### config.mk
export PLATFORM = asap7
export DESIGN_NAME = utf16_byte_encoder
export DESIGN_NICKNAME = d
export VERILOG_FILES = /design/src/rtl/utf16_byte_encoder.sv
export SDC_FILE = /design/constraint.sdc
export NUM_CORES = 1
export LEC_CHECK = 0
export BUFFER_PORTS_ARGS = -buffer_cell BUFx2_ASAP7_75t_R
export CAP_MARGIN = 5
export CORE_MARGIN = 0.5
export CORE_UTILIZATION = 45
export CORNER = BC
export CTS_CLUSTER_DIAMETER = 20
export CTS_CLUSTER_SIZE = 16
export DETAILED_ROUTE_END_ITERATION = 8
export PLACE_DENSITY = 0.75
export REMOVE_ABC_BUFFERS = 1
export SLEW_MARGIN = 20
export SYNTH_ARGS = -nofsm -noshare
export SYNTH_HDL_FRONTEND = slang
export SYNTH_SLANG_ARGS = --single-unit
### constraint.sdc
# times in ps, capacitances in fF
create_clock -name clk -period 227 [get_ports clk]
set_input_delay 34.05 -clock clk [delete_from_list [all_inputs] [get_ports clk]]
set_output_delay 34.05 -clock clk [all_outputs]
set_load 2 [all_outputs]
### src/rtl/utf16_byte_encoder.sv
// UTF-16 byte-stream encoder: one code point per handshake in, 2 or 4 bytes out
// (BE or LE per character), with surrogate pairs and invalid-input replacement/drop.
module utf16_byte_encoder #(
  parameter bit          REPLACE   = 1'b1,
  parameter logic [15:0] REPL_UNIT = 16'hFFFD,
  parameter int unsigned CNT_W     = 8
) (
  input  logic             clk,
  input  logic             rst_n,
  input  logic [31:0]      cp_in,
  input  logic             cp_le,
  input  logic             cp_valid,
  output logic             cp_ready,
  output logic [7:0]       out_byte,
  output logic             out_valid,
  input  logic             out_ready,
  output logic             out_last,
  output logic             err_invalid,
  output logic [CNT_W-1:0] err_count,
  input  logic             err_clr
);

  typedef enum logic [0:0] {StIdle, StEmit} state_e;

  state_e           state_q, state_d;
  logic [3:0][7:0]  bytes_q, bytes_d;
  logic [1:0]       idx_q, idx_d;
  logic [1:0]       last_idx_q, last_idx_d;
  logic [7:0]       out_byte_q, out_byte_d;
  logic             out_last_q, out_last_d;
  logic             err_invalid_q, err_invalid_d;
  logic [CNT_W-1:0] err_count_q, err_count_d;

  // Classification of the incoming code point
  logic            is_surr, is_big, is_invalid, is_pair, new_emit;
  logic [20:0]     v_full;
  logic [15:0]     unit_h, unit_l, unit0;
  logic [3:0][7:0] new_bytes;
  logic [1:0]      new_last;

  assign is_surr    = (cp_in[31:11] == 21'h00001B);
  assign is_big     = (cp_in > 32'h0010_FFFF);
  assign is_invalid = is_surr | is_big;
  assign is_pair    = ~is_invalid & (|cp_in[20:16]);
  assign new_emit   = ~is_invalid | REPLACE;

  assign v_full = cp_in[20:0] - 21'h01_0000;
  assign unit_h = {6'b110110, v_full[19:10]};
  assign unit_l = {6'b110111, v_full[9:0]};
  assign unit0  = is_invalid ? REPL_UNIT : (is_pair ? unit_h : cp_in[15:0]);

  assign new_bytes[0] = cp_le ? unit0[7:0]  : unit0[15:8];
  assign new_bytes[1] = cp_le ? unit0[15:8] : unit0[7:0];
  assign new_bytes[2] = cp_le ? unit_l[7:0]  : unit_l[15:8];
  assign new_bytes[3] = cp_le ? unit_l[15:8] : unit_l[7:0];
  assign new_last     = is_pair ? 2'd3 : 2'd1;

  // Handshakes
  logic out_fire, last_fire, accept, load, inv_accept;
  logic [1:0] idx_nxt;

  assign out_valid  = (state_q == StEmit);
  assign out_fire   = out_valid & out_ready;
  assign last_fire  = out_fire & out_last_q;
  // Combinational from out_ready so a new character can follow with no bubble
  assign cp_ready   = (state_q == StIdle) | last_fire;
  assign accept     = cp_valid & cp_ready;
  assign load       = accept & new_emit;
  assign inv_accept = accept & is_invalid;
  assign idx_nxt    = idx_q + 2'd1;

  always_comb begin
    state_d    = state_q;
    bytes_d    = bytes_q;
    idx_d      = idx_q;
    last_idx_d = last_idx_q;
    out_byte_d = out_byte_q;
    out_last_d = out_last_q;
    if (load) begin
      state_d    = StEmit;
      bytes_d    = new_bytes;
      last_idx_d = new_last;
      idx_d      = 2'd0;
      out_byte_d = new_bytes[0];
      out_last_d = 1'b0;
    end else if (last_fire) begin
      state_d    = StIdle;
      idx_d      = 2'd0;
      out_byte_d = 8'h00;
      out_last_d = 1'b0;
    end else if (out_fire) begin
      idx_d      = idx_nxt;
      out_byte_d = bytes_q[idx_nxt];
      out_last_d = (idx_nxt == last_idx_q);
    end
  end

  // Clear has priority over a same-cycle invalid accept
  always_comb begin
    err_invalid_d = err_invalid_q;
    err_count_d   = err_count_q;
    if (err_clr) begin
      err_invalid_d = 1'b0;
      err_count_d   = '0;
    end else if (inv_accept) begin
      err_invalid_d = 1'b1;
      if (!(&err_count_q)) begin
        err_count_d = err_count_q + CNT_W'(1);
      end
    end
  end

  always_ff @(posedge clk or negedge rst_n) begin
    if (!rst_n) begin
      state_q       <= StIdle;
      bytes_q       <= '0;
      idx_q         <= 2'd0;
      last_idx_q    <= 2'd0;
      out_byte_q    <= 8'h00;
      out_last_q    <= 1'b0;
      err_invalid_q <= 1'b0;
      err_count_q   <= '0;
    end else begin
      state_q       <= state_d;
      bytes_q       <= bytes_d;
      idx_q         <= idx_d;
      last_idx_q    <= last_idx_d;
      out_byte_q    <= out_byte_d;
      out_last_q    <= out_last_d;
      err_invalid_q <= err_invalid_d;
      err_count_q   <= err_count_d;
    end
  end

  assign out_byte    = out_byte_q;
  assign out_last    = out_last_q;
  assign err_invalid = err_invalid_q;
  assign err_count   = err_count_q;

endmodule

; Word level (Yosys, flattened, before mapping)
; Cells that the tools add are included.
[word_totals]
elab_cells = 59
ram_bits = 0
mem_count = 0
inputBits = 38
reg_bits = 55
output_inout_bits = 20
latch_bits = 0
rom_bits = 0
[op_classes]
n_bitwise = 9
n_eq_ne = 3
n_addsub = 3
order_cmp = 2
div_mod_pow = 0
multipliers = 0
muxes = 25
shift = 0
reduce_logical = 6
[ops]
columns = operator, count
row1 = 8-bit two-way mux, 11
row2 = "32-bit by 21-bit > comparator with 1-bit output, second input constant", 1
row3 = 16-bit two-way mux, 2
row4 = "21-bit by 5-bit == test with 1-bit output, second input constant", 1
row5 = "20-bit by 17-bit subtractor with 20-bit output, second input constant", 1
row6 = 8-bit binary-select mux with 2-bit select, 1
row7 = "8-bit by 1-bit adder with 8-bit output, second input constant", 1
row8 = 2-bit two-way mux, 4
row9 = 8-bit AND reduction, 1
row10 = 1-bit two-way mux, 7
row11 = 1-bit AND, 5
row12 = 5-bit OR reduction, 1
row13 = 2-bit nonzero test, 2
row14 = "2-bit by 3-bit less-than comparator with 1-bit output, second input constant", 1
row15 = 3-bit nonzero test, 1
row16 = "2-bit by 1-bit adder with 2-bit output, second input constant", 1
row17 = 2-bit == test, 1
row18 = "2-bit inequality test, second input constant", 1
row19 = 1-bit inverter, 2
row20 = 1-bit OR, 2
row21 = 2-bit AND reduction, 1

; Logic depth before layout (Yosys ltp)
; Gate-level depths: netlist of the first run.
[logic_depth]
word_depth = 8
mapped_depth = 7
mapped_depth_nobuf = 5

; Least setup slack after synthesis of the first run
; Ideal clock, no wire load.
[synth_path]
kind = in2reg
startpoint = input port cp_in[27]
endpoint = register bytes_q[9] (netlist bit)
slack_ps = 31.4
path_buffers = 1
required_ps = 212.2
arrival_time_ps = 180.8
setup_ps = 14.8
stages = 6
path_cell_list = OR4x1 -> OR3x1 -> AOI211x1 -> BUFx6f -> AND3x1 -> OA31x2
[synth_between]
elab_chain_len = 7
elab_cells_between_ends = 8
cone_classes = order compare (1) / eq/ne (1) / mux (3) / bitwise (3)
[synth_lines]
columns = item, line_no
row1 = "start, declared", 10  ; input logic [31:0] cp_in,
row2 = 32-bit by 21-bit > comparator with 1-bit output / 21-bit by 5-bit == test with 1-bit output (equally long branches), "42, 41"
row3 = 1-bit OR *, 43  ; assign is_invalid = is_surr | is_big;
row4 = 1-bit inverter, --
row5 = 1-bit AND, 44  ; assign is_pair = ~is_invalid & (|cp_in[20:16]);
row6 = 16-bit two-way mux, 50  ; assign unit0 = is_invalid ? REPL_UNIT : (is_pair ? unit_h : cp_in[15:0]);
row7 = 16-bit two-way mux *, 50
row8 = 8-bit two-way mux *, 53  ; assign new_bytes[1] = cp_le ? unit0[15:8] : unit0[7:0];
row9 = "end signal, assigned", 125  ; bytes_q <= bytes_d;
row10 = "end, declared", 26  ; logic [3:0][7:0] bytes_q, bytes_d;
; Mark *: on every way between the ends. The rest lies on a longest branch, timed or not.
; A chain may end at the register's enable or synchronous reset.

; Worst setup path in the final report of the first run
[layout_path]
startpoint = register out_last_q (netlist: out_last)
endpoint = register bytes_q[20] (netlist bit)
[layout_between]
elab_chain_len = 3
[layout_lines]
columns = item, line_no
row1 = "start, declared", 30  ; logic out_last_q, out_last_d;
row2 = "start signal, assigned", 129  ; out_last_q <= out_last_d;
row3 = 1-bit AND, 64  ; assign last_fire = out_fire & out_last_q;
row4 = 1-bit OR, 66  ; assign cp_ready = (state_q == StIdle) | last_fire;
row5 = 1-bit AND, 67  ; assign accept = cp_valid & cp_ready;
; Every way passes these cells.

==> metrics.md, run 1 <==
| Metric | Value |
|---|---|
| Worst-path clk slew | `roughly 23 ps` |
| Synth area leaders | `DFFASRHQNx1 40%, AOI21x1 5.9%, OAI21x1 4.5%` |
| Max-slew violations | `0` |
| Final WL | `1051 µm` |
| Simple-Gate Fraction of Synth Area | `between 10% and 20%` |
| Cell taking the most area after synthesis | `DFFASRHQNx1` |
| Clock tree buffer depth | `2` |
| Placed insts | `between 500 and 600` |
| DRT Pass-1 Iters | `3` |
| Area Growth Syn to Fin | `17.99%` |
| Pin count of the biggest net entering global routing | `56` |
| Clk Tree Root Cell | `BUFx4` |
| Final setup vio count | `0` |
| Vias in the first global route | `3718` |
| Syn Area/Cell | `0.1382 µm²` |
| Post-CTS sizing | `0` |
| Seq/Total Area, Yosys | `40.33%` |
| Synth cell types | `38` |
| Overall die height | `11.72 µm` |
| Setup TNS | `0 ps` |
| Share of synthesized registers carrying an async set or reset | `100.0%` |
| FP Rows | `39` |
| Status | `finished, violations left` |
| Fin. Hold Viols | `3` |
| M4 wire length | `82 µm` |
| Pwr dens | `24850 mW/mm²` |
| Layout cell share with drive strength beyond 1 | `31.47%` |
| R2R cell count | `6` |
| Vias | `3898` |
| All-layer global routing usage | `9.804%` |
| Wl on M2 | `just over 400 µm` |
| Top_reg_cell synth | `DFFASRHQNx1` |
| Clock Latency Late Sink | `45 ps` |
| Slew HR | `a little under three quarters` |
| Layout net count | `520` |
| FF-to-FF setup slack | `around 22 ps` |
| Placed cell area | `60.06 µm²` |
| 1st-iter DRT viols | `77` |
| Failing checks | `negative hold slack` |
| Initial Util | `46.15%` |
| Compound-Gate Fraction of Synth Area | `30.37%` |
| Die footprint | `137.3 µm²` |
| CP startpoint kind | `flip-flop` |
| DP Worst Slack | `16.13 ps` |
| Worst-path maximum fanout | `20` |
| Syn. warnings | `1` |
| Peak supply drop | `8.930 mV` |
| Routability cong. | `0.5426` |
| Crit path max-delay family | `simple AND/OR/NAND/NOR gates` |
| Max Cap Viol | `0` |
| Adder-Cell Fraction of Synth Area | `0%` |
| Worst-margin pin slew | `90.24 ps` |
| Routed wire per std cell | `1.873 µm` |
| # IOs | `58` |
| Largest stage delay, worst path | `~42 ps` |
| Hpwl dp | `772.1 µm` |
| Top sig layer | `M5` |
| Fill count | `about 600` |
| Drt drc | `0` |
| Pleak | `30.68 nW` |
| Fraction of synthesized cell area in xor and xnor cells | `1.551%` |
| Critical path arrival | `238 ps` |
| Mapped cell area | `~52 µm²` |
| Min Tclk post-route | `204.9 ps` |
| H-tree lvl count | `2` |
| R2r endpoint | `bytes_q[20]` |
| DRT antenna net count | `0` |
| Achievable clock frequency | `4882 MHz` |
| Die span in x | `11.72 µm` |
| WS Path Type | `reg -> reg` |
| CTS buffer count | `5` |
| Clk sinks | `55` |
| HP Class | `in -> async` |
| Ant. Diodes | `0` |
| Post-route cell area | `roughly 61 µm²` |
| Cell count after synthesis | `about 370` |
| Post-CTS setup buffers | `0` |
| Port-buffer cells | `57` |
| Grt ovf | `0` |
| Post-route setup slack | `22.14 ps` |
| Worst endpoint required time | `260 ps` |
| Setup crit end kind | `flip-flop` |
| Core area | `112.0 µm²` |
| Vias per cell | `6.948` |
| R2R Path Start | `out_last` |
| Main combinational cell family by area after synthesis | `compound AO/OA/AOI/OAI gates` |
| CP max stage cell | `AND2x2` |
| First-pass GRT wire length | `1741 µm` |
| Register bit count reported by yosys | `55` |
| Setup Skew | `3.359 ps` |
| Fin cells | `561` |
| Yosys top cell area share | `40.33%` |
| Crit share post-route | `90.24%` |
| Hold Slack | `-2.251 ps` |
| Commonest non-fill, non-tap cell in the layout | `BUFx2` |
| Most frequent cells in the layout | `58 x BUFx2, 55 x DFFASRHQNx1, 55 x TIEHIx1` |
| CTS tree | `done` |
| Unrepaired setup endpoints after global routing | `no` |
| M3 WL | `527 µm` |
| CP cell instances | `INVx1, AO21x1, AND2x2, BUFx3, AND3x1, AOI21x1` |
| Buf/Inv on CP | `2` |
## metal layers
| metal | global-route usage (%) | vias up |
|---|---|---|
| M3 | 19.94 | 217 |
| M2 | 24.18 | 2172 |
| M6 | 0 | 0 |
| M5 | 2.128 | 0 |
| M7 | 0 | - |
| M4 | 1.708 | 39 |
| M1 | - | 1470 |
## per-stage QoR
step	util (%)	total power (W)
detailed placement	53.61	0.001326
CTS	54.46	0.001519
finish	54.46	0.001516
global route	54.46	0.001573
floorplan	-	0.001174
global placement	53.61	0.001315
## worst max-delay path by stage
stage,cells after the start,endpoint,startpoint,slack (ps)
floorplan,5,err_count[2],out_last,-28
global placement,7,err_count[4],cp_in[16],20
detailed placement,7,out_byte[1],cp_in[16],16
CTS,5,out_byte[1],out_last,23
global route,5,out_byte[1],out_last,16
finish,6,bytes_q[20],out_last,22
## synth_stat cells (all sizes together) (2+ instances only)
library cell  number
OR2               11
AND2              18
OAI22              2
NOR2              10
AO32               4
AO221              5
INV               53
AOI22             10
AO31               4
BUF               22
OAI21             20
OR3               13
DFFASRHQN         55
AO21              22
OA21              10
OA211             19
AOI211             2
NOR3               2
OR5                4
AOI21             26
AND4               7
XNOR2              4
OR4                6
AND3              16
NAND2             21
## registers in the layout, indices dropped and copies added, names as in the netlist
name         cells
idx_q            2
bytes_q         32
last_idx_q       2
err_count        8
out_byte         8
out_last         1
err_invalid      1
out_valid        1
## cells by family after synthesis
| family | count (synthesis) |
|---|---|
| compound gates | 129 |
| simple gates | 109 |
| buf+inv | 75 |
| flops | 55 |
| xor+xnor | 5 |
| other cells | 1 |
## power breakdown
part | internal, W | switching (W) | total [W]
clock | 0.0000799 | 0.000122 | 0.000202
sequential | 0.000508 | 0.000102 | 0.000611
combinational | 0.000349 | 0.000353 | 0.000703
total | 0.000938 | 0.000578 | 0.00152
## area by class of cell
| cell class | instances | area (µm²) | area share [%] |
|---|---|---|---|
| Clock buffer | 6 | 0.6853 | 1.123 |
| Clock inverter | 2 | 0.1895 | 0.3107 |
| Inverter | 53 | 2.347 | 3.848 |
| Multi-Input combinational cell | 243 | 26.77 | 43.88 |
| Sequential cell | 55 | 20.85 | 34.18 |
| Tap cell | 78 | 2.274 | 3.728 |
| Tie cell | 55 | 2.406 | 3.944 |
| Timing Repair Buffer | 69 | 5.482 | 8.987 |
## what timing repair did
action                     4_1_cts  5_1_grt
hold buffers                     1        0
setup endpoints to repair        0        0
hold endpoints to repair         1        0
Power figures use the tool's default switching activity.
==> run 2, diff against run 1 <==
==> constraint.sdc (replaced) <==
# times in ps, capacitances in fF
create_clock -name clk -period 200 [get_ports clk]
set_input_delay 30 -clock clk [delete_from_list [all_inputs] [get_ports clk]]
set_output_delay 30 -clock clk [all_outputs]
set_load 2 [all_outputs]
==> run 2 against run 1 <==
  * The flow now finishes without violations
  * First-iteration DRC count up 29%
  * Clock power grew 26%
  * Clock-buffer cell count increased by 1
  * Fmax increased by 9.7%
  * Flip-flop and latch count stayed put
  * Global-route usage rose by 0.13 points
  * Final cell count rose by 3.2%
  * Clock skew fell by 0.45 ps
  * Setup slack got worse by 8.8 ps
  * Cell area increased by 2.8%
  * Routed wire length is 2.6% higher
  * Register-to-register slack worse by 9 ps
  * Critical path type unchanged
  * Critical endpoint is now err_count[2]
  * Largest cell class unchanged
==> metrics.md, run 2 (synthesized netlist as in run 1, its figures left out) <==
| Metric | Value |
|---|---|
| R2r endpoint | `err_count[2]` |
| Routability cong. | `0.5597 (+3.2%)` |
| Pin count of the biggest net entering global routing | `33 (-41%)` |
| Max reg flops | `32 (unchanged)` |
| Overall die height | `11.72 µm (unchanged)` |
| DP Worst Slack | `1.159 ps (-14.98 ps)` |
| 1st-iter DRT viols | `99 (+29%)` |
| Clock tree buffer depth | `2 (unchanged)` |
| Drt drc | `0 (unchanged)` |
| FP Rows | `39 (unchanged)` |
| Worst-margin pin slew | `85.78 ps (-4.461 ps)` |
| P_sw | `0.0006559 W (+13%)` |
| CTS buffer count | `5 (unchanged)` |
| Post-route setup slack | `13.32 ps (-8.827 ps)` |
| R2R cell count | `5 (-1)` |
| CP startpoint kind | `flip-flop` |
| Fill count | `586 (-2.8%)` |
| Power, Total | `0.001762 W (+16%)` |
| First-pass GRT wire length | `1773 µm (+1.8%)` |
| Min Tclk post-route | `186.7 ps (-18.17 ps)` |
| Setup crit end kind | `flip-flop` |
| Vias | `4061 (+4.2%)` |
| Achievable clock frequency | `5357 MHz (+9.7%)` |
| Clock power frac | `14.5% (+1.2 points)` |
| Status | `complete, no violations` |
| Internal power | `0.001106 W (+18%)` |
| Die footprint | `137.3 µm² (unchanged)` |
| Top reg by flops | `bytes_q` |
| CTS tree | `done` |
| Critical path arrival | `229 ps (-9 ps)` |
| Pleak | `32.63 nW (+6.3%)` |
| WS Path Type | `reg -> reg` |
| # IOs | `58 (unchanged)` |
| Commonest non-fill, non-tap cell in the layout | `BUFx2` |
| Layout cell share with drive strength beyond 1 | `33.93% (+2.5 points)` |
| DRT Pass-1 Iters | `4 (+1)` |
| FF-to-FF setup slack | `13 ps (-9 ps)` |
| Hold Slack | `0.6364 ps (+2.887 ps)` |
| Max Cap Viol | `0 (unchanged)` |
| Sequential power share | `38.7% (-1.6 points)` |
| Fin cells | `579 (+3.2%)` |
| Peak supply drop | `10.21 mV (+14%)` |
| Pwr dens | `28080 mW/mm² (+13%)` |
| Vias per cell | `7.014 (+0.94%)` |
| DRT antenna net count | `0 (unchanged)` |
| Most frequent cells in the layout | `59 x BUFx2, 55 x DFFASRHQNx1, 55 x TIEHIx1` |
| Vias in the first global route | `3743 (+0.67%)` |
| All-layer global routing usage | `9.932% (+0.13 points)` |
| Clock Latency Late Sink | `45 ps (about the same)` |
| Worst endpoint required time | `242 ps (-18 ps)` |
| H-tree lvl count | `2 (unchanged)` |
| Slew HR | `73.19% (+1.4 points)` |
| Worst-path maximum fanout | `5 (-75%)` |
| Area Growth Syn to Fin | `21.35%` |
| Final WL | `1078 µm (+2.6%)` |
| HP Class | `in -> reg` |
| Placed insts | `569 (+3.1%)` |
| Grt ovf | `0 (unchanged)` |
| R2R Path Start | `err_count[1]` |
| Die span in x | `11.72 µm (unchanged)` |
| Port-buffer cells | `57 (unchanged)` |
| Max-slew violations | `0 (unchanged)` |
| Hpwl dp | `815.9 µm (+5.7%)` |
| CP startpoint | `err_count[1]` |
| Unrepaired setup endpoints after global routing | `no` |
| Fin. Hold Viols | `0 (-3)` |
| Initial Util | `46.15% (unchanged)` |
| Setup crit end | `err_count[2]` |
| Post-CTS sizing | `0 (unchanged)` |
| Setup TNS | `0 ps (unchanged)` |
| Ant. Diodes | `0 (unchanged)` |
| M4 wire length | `111 µm (+35%)` |
| M3 WL | `547 µm (+3.8%)` |
| Setup Skew | `2.908 ps (-0.4514 ps)` |
| Final setup vio count | `0 (unchanged)` |
| Clk sinks | `55 (unchanged)` |
| Net Sw Frac | `37.23% (-0.91 points)` |
| Clk Tree Root Cell | `BUFx4` |
| Layout net count | `538 (+3.5%)` |
| Comb power frac | `46.8% (+0.4 points)` |
| Wl on M2 | `390 µm (-5.3%)` |
| Crit share post-route | `93.34% (+3.1 points)` |
| Routed wire per std cell | `1.862 µm (-0.62%)` |
| Worst-path clk slew | `22 ps (-2 ps)` |
| Core area | `112.0 µm² (unchanged)` |
-- run 2: cell count changes in the layout (fill, tap and decap cells not counted) --
cell,before,now
INVx5,1,0
BUFx12,0,1
INVx3,0,1
BUFx6f,5,6
INVx4,1,0
BUFx2,58,59
BUFx3,6,22
-- run 2: worst max-delay path: stages, from the launching register on --
cell,delay [ps]
DFFASRHQNx1,54
OR5x1,45
OR2x2,23
AND4x1,19
AO31x2,17
OA211x2,24
-- run 2: worst min-delay path by stage --
stage,slack (ps),to,cells after the start,from
6_report,0.6,out_valid,3,cp_valid
5_1_grt,0.6,out_valid,3,cp_valid
4_1_cts,0.2,out_valid,3,cp_valid
3_5_place_dp,38,bytes_q[16],1,bytes_q[16]
3_3_place_gp,38,bytes_q[18],1,bytes_q[18]
2_1_floorplan,13,bytes_q[0],0,rst_n
-- run 2: cell type report --
type / instances / area (µm²) / share of cell area, %
clock buffers: 7 / 0.9185 / 1.464
clock inverters: 1 / 0.07290 / 0.1162
inverters: 53 / 2.347 / 3.742
multi-input cells: 243 / 26.77 / 42.67
flip-flops and latches: 55 / 20.85 / 33.23
well taps: 78 / 2.274 / 3.625
tie cells: 55 / 2.406 / 3.835
repair buffers: 87 / 7.100 / 11.32
-- run 2: power groups by stage --
stage | combinational, W | clock (W) | sequential, W
floorplan | 0.000613 | 0 | 0.000720
global placement | 0.000814 | 0 | 0.000694
detailed placement | 0.000823 | 0 | 0.000696
CTS | 0.000825 | 0.000254 | 0.000683
global route | 0.000865 | 0.000263 | 0.000691
finish | 0.000824 | 0.000255 | 0.000683
-- run 2: metrics by stage --
stage | instance area (µm²) | util, %
3_3_place_gp | 61.60 | 54.99
3_5_place_dp | 61.60 | 54.99
5_1_grt | 62.74 | 56.01
2_1_floorplan | 52.37 | -
6_report | 62.74 | 56.01
4_1_cts | 62.74 | 56.01
-- run 2: timing repair --
action | in CTS | in global routing
endpoints found under the hold margin | 25 | 0
hold buffers | 2 | 0
setup buffers | 0 | 0
-- run 2: metal layers --
| metal | part of all wire, % | vias to the layer above | GRT usage (%) |
|---|---|---|---|
| M1 | - | 1506 | - |
| M2 | 36 | 2235 | 23.85 |
| M5 | 2.7 | 0 | 1.976 |
| M7 | 0 | - | 0 |
| M6 | 0 | 0 | 0 |
| M4 | 10 | 45 | 1.885 |
| M3 | 51 | 275 | 20.75 |
==> run 3, diff against run 2 <==
--- a/config.mk
+++ b/config.mk
@@ -14,7 +14,6 @@
 export CTS_CLUSTER_SIZE = 16
 export DETAILED_ROUTE_END_ITERATION = 8
 export PLACE_DENSITY = 0.75
-export REMOVE_ABC_BUFFERS = 1
 export SLEW_MARGIN = 20
 export SYNTH_ARGS = -nofsm -noshare
 export SYNTH_HDL_FRONTEND = slang
==> run 3 against run 2 <==
  * Sequential power hardly changed
  * Combinational power shrank 0.7%
  * Largest cell class unchanged
  * First-iteration DRC count grew 11%
  * Final cell count stayed put
  * Critical endpoint is now err_count[3]
  * Fmax down 2.5%
  * Non-clock buffer count grew 1
  * Flip-flop and latch count is the same
  * Sequential share of layout area up 0.13 points
  * Critical path depth is 1 higher
==> metrics.md, run 3 (synthesized netlist as in run 1, its figures left out) <==
| Metric | Value |
|---|---|
| Status | `complete, no violations` |
| Die footprint | `137.3 µm² (unchanged)` |
| Drt drc | `0 (unchanged)` |
| Worst endpoint required time | `240 ps (-2 ps)` |
| Peak supply drop | `10.75 mV (+5.3%)` |
| Wl on M2 | `406 µm (+4.1%)` |
| Vias per cell | `6.786 (-3.3%)` |
| M3 usage | `17.89% (-2.9 points)` |
| Final setup vio count | `0 (unchanged)` |
| Most frequent cells in the layout | `60 x BUFx2, 55 x DFFASRHQNx1, 55 x TIEHIx1` |
| CTS tree | `done` |
| M3 WL | `487 µm (-11%)` |
| Pwr dens | `27210 mW/mm² (-3.1%)` |
| CP cell instances | `INVx1, AO21x1, NAND2x1, BUFx6f, OR3x1, OA211x2` |
| Crit share post-route | `95.76% (+2.4 points)` |
| Clock Latency Late Sink | `46 ps (about the same)` |
| Clk sinks | `55 (unchanged)` |
| CTS buffer count | `5 (unchanged)` |
| Clock tree buffer depth | `2 (unchanged)` |
| Largest stage delay, worst path | `42 ps (-12 ps)` |
| Achievable clock frequency | `5221 MHz (-2.5%)` |
| Ant. Diodes | `0 (unchanged)` |
| CP max stage cell | `DFFASRHQNx1` |
| Area Growth Syn to Fin | `20.87%` |
| Critical path arrival | `232 ps (+3 ps)` |
| Routability cong. | `0.5626 (+0.52%)` |
| Clk Tree Root Cell | `BUFx4` |
| M2 GRT Util | `24.77% (+0.92 points)` |
| Final WL | `1012 µm (-6.1%)` |
| Setup crit end kind | `flip-flop` |
| Routed wire per std cell | `1.748 µm (-6.1%)` |
| WS Path Type | `reg -> reg` |
| Most Crowded Layer GR | `M2` |
| Worst-margin pin slew | `85.77 ps (-0.01018 ps)` |
| Commonest non-fill, non-tap cell in the layout | `BUFx2` |
| Vias in the first global route | `3579 (-4.4%)` |
| Slew HR | `73.20% (about the same)` |
| Hpwl dp | `798.3 µm (-2.2%)` |
| Top reg by flops | `bytes_q` |
| Layout net count | `539 (+0.19%)` |
| Unrepaired setup endpoints after global routing | `no` |
| Overall die height | `11.72 µm (unchanged)` |
| Layout cell share with drive strength beyond 1 | `33.93% (unchanged)` |
| Worst-path clk slew | `22 ps (about the same)` |
| Grt M4 use | `2.179% (+0.29 points)` |
| Die span in x | `11.72 µm (unchanged)` |
| Min Tclk post-route | `191.5 ps (+4.838 ps)` |
| Power, Total | `0.001700 W (-3.5%)` |
| FP Rows | `39 (unchanged)` |
| First-pass GRT wire length | `1715 µm (-3.3%)` |
| Pin count of the biggest net entering global routing | `34 (+3.0%)` |
| Vias | `3929 (-3.3%)` |
| 1st-iter DRT viols | `110 (+11%)` |
| DRT antenna net count | `0 (unchanged)` |
| Setup Skew | `3.727 ps (+0.8188 ps)` |
| Max-slew violations | `0 (unchanged)` |
| Post-CTS sizing | `0 (unchanged)` |
| Fin. Hold Viols | `0 (unchanged)` |
| Grt ovf | `0 (unchanged)` |
| Pleak | `32.27 nW (-1.1%)` |
| Port-buffer cells | `57 (unchanged)` |
| DRT Pass-1 Iters | `4 (unchanged)` |
| Worst-path maximum fanout | `33 (+28)` |
| All-layer global routing usage | `9.554% (-0.38 points)` |
| Max Cap Viol | `0 (unchanged)` |
| M4 wire length | `93 µm (-16%)` |
| Core area | `112.0 µm² (unchanged)` |
| CP startpoint kind | `flip-flop` |
| HP Class | `in -> async` |
| Initial Util | `46.15% (unchanged)` |
| Max reg flops | `32 (unchanged)` |
| H-tree lvl count | `2 (unchanged)` |
| Setup TNS | `0 ps (unchanged)` |
| # IOs | `58 (unchanged)` |
run 3: changes by cell type in the layout (fill, tap and decap cells not counted), sizes merged:
cell  delta
BUF      -1
INV      +1
run 3: path summary, 6_finish.rpt:
kind                                   from            to  slack (ps)  cells past startpoint
worst max-delay path               out_last  err_count[3]           8                      6
worst min-delay path                  rst_n  err_count[3]           5                      2
worst max register to register     out_last  err_count[3]           8                      6
worst min register to register  out_byte[5]   out_byte[5]          39                      1
max in group asynchronous             rst_n   bytes_q[30]         140                      3
min in group clk                    err_clr  err_count[7]           6                      3
run 3: timing repair:
action	in CTS	in global routing
endpoints found under the hold margin	26	0
hold buffers	3	0
setup buffers	0	0
run 3: layout make-up:
type	count	area, µm²
tap	78	2.274
tie	55	2.406
sequential	55	20.85
clock buffer	5	0.5103
multi-input combinational	243	26.77
fill	592	49.53
timing repair buffer	88	7.173
clock inverter	2	0.1604
inverter	53	2.347
run 3: worst max-delay path, delay by kind of cell, from the launching register on:
kind,cells,cell delay [ps]
flops,1,42
simple gates,2,48
buf+inv,2,36
compound gates,2,49
run 3: metal layers:
metal / vias up / share of wire (%)
M1: 1507 / -
M2: 2142 / 40
M3: 247 / 48
M4: 33 / 9.2
M5: 0 / 2.5
M6: 0 / 0
M7: - / 0
run 3: per-stage QoR:
| stage | std cells | setup WS [ps] | cell area, µm² | hold WS (ps) | utilization, % |
|---|---|---|---|---|---|
| 3_3_place_gp | 569 | 1.873 | 61.60 | 37.90 | 54.99 |
| 6_report | 579 | 8.480 | 62.49 | 5.076 | 55.79 |
| 2_1_floorplan | 428 | 8.442 | 54.06 | 13.10 | - |
| 5_1_grt | 579 | 2.854 | 62.49 | 5.274 | 55.79 |
| 4_1_cts | 579 | 9.408 | 62.49 | 4.883 | 55.79 |
| 3_5_place_dp | 569 | 0.9534 | 61.60 | 38.35 | 54.99 |
run 3: where the power goes:
group          switching, W  internal (W)  total [W]
Clock              0.000132     0.0000667   0.000199
Combinational      0.000408      0.000410   0.000818
Sequential         0.000107      0.000577   0.000683
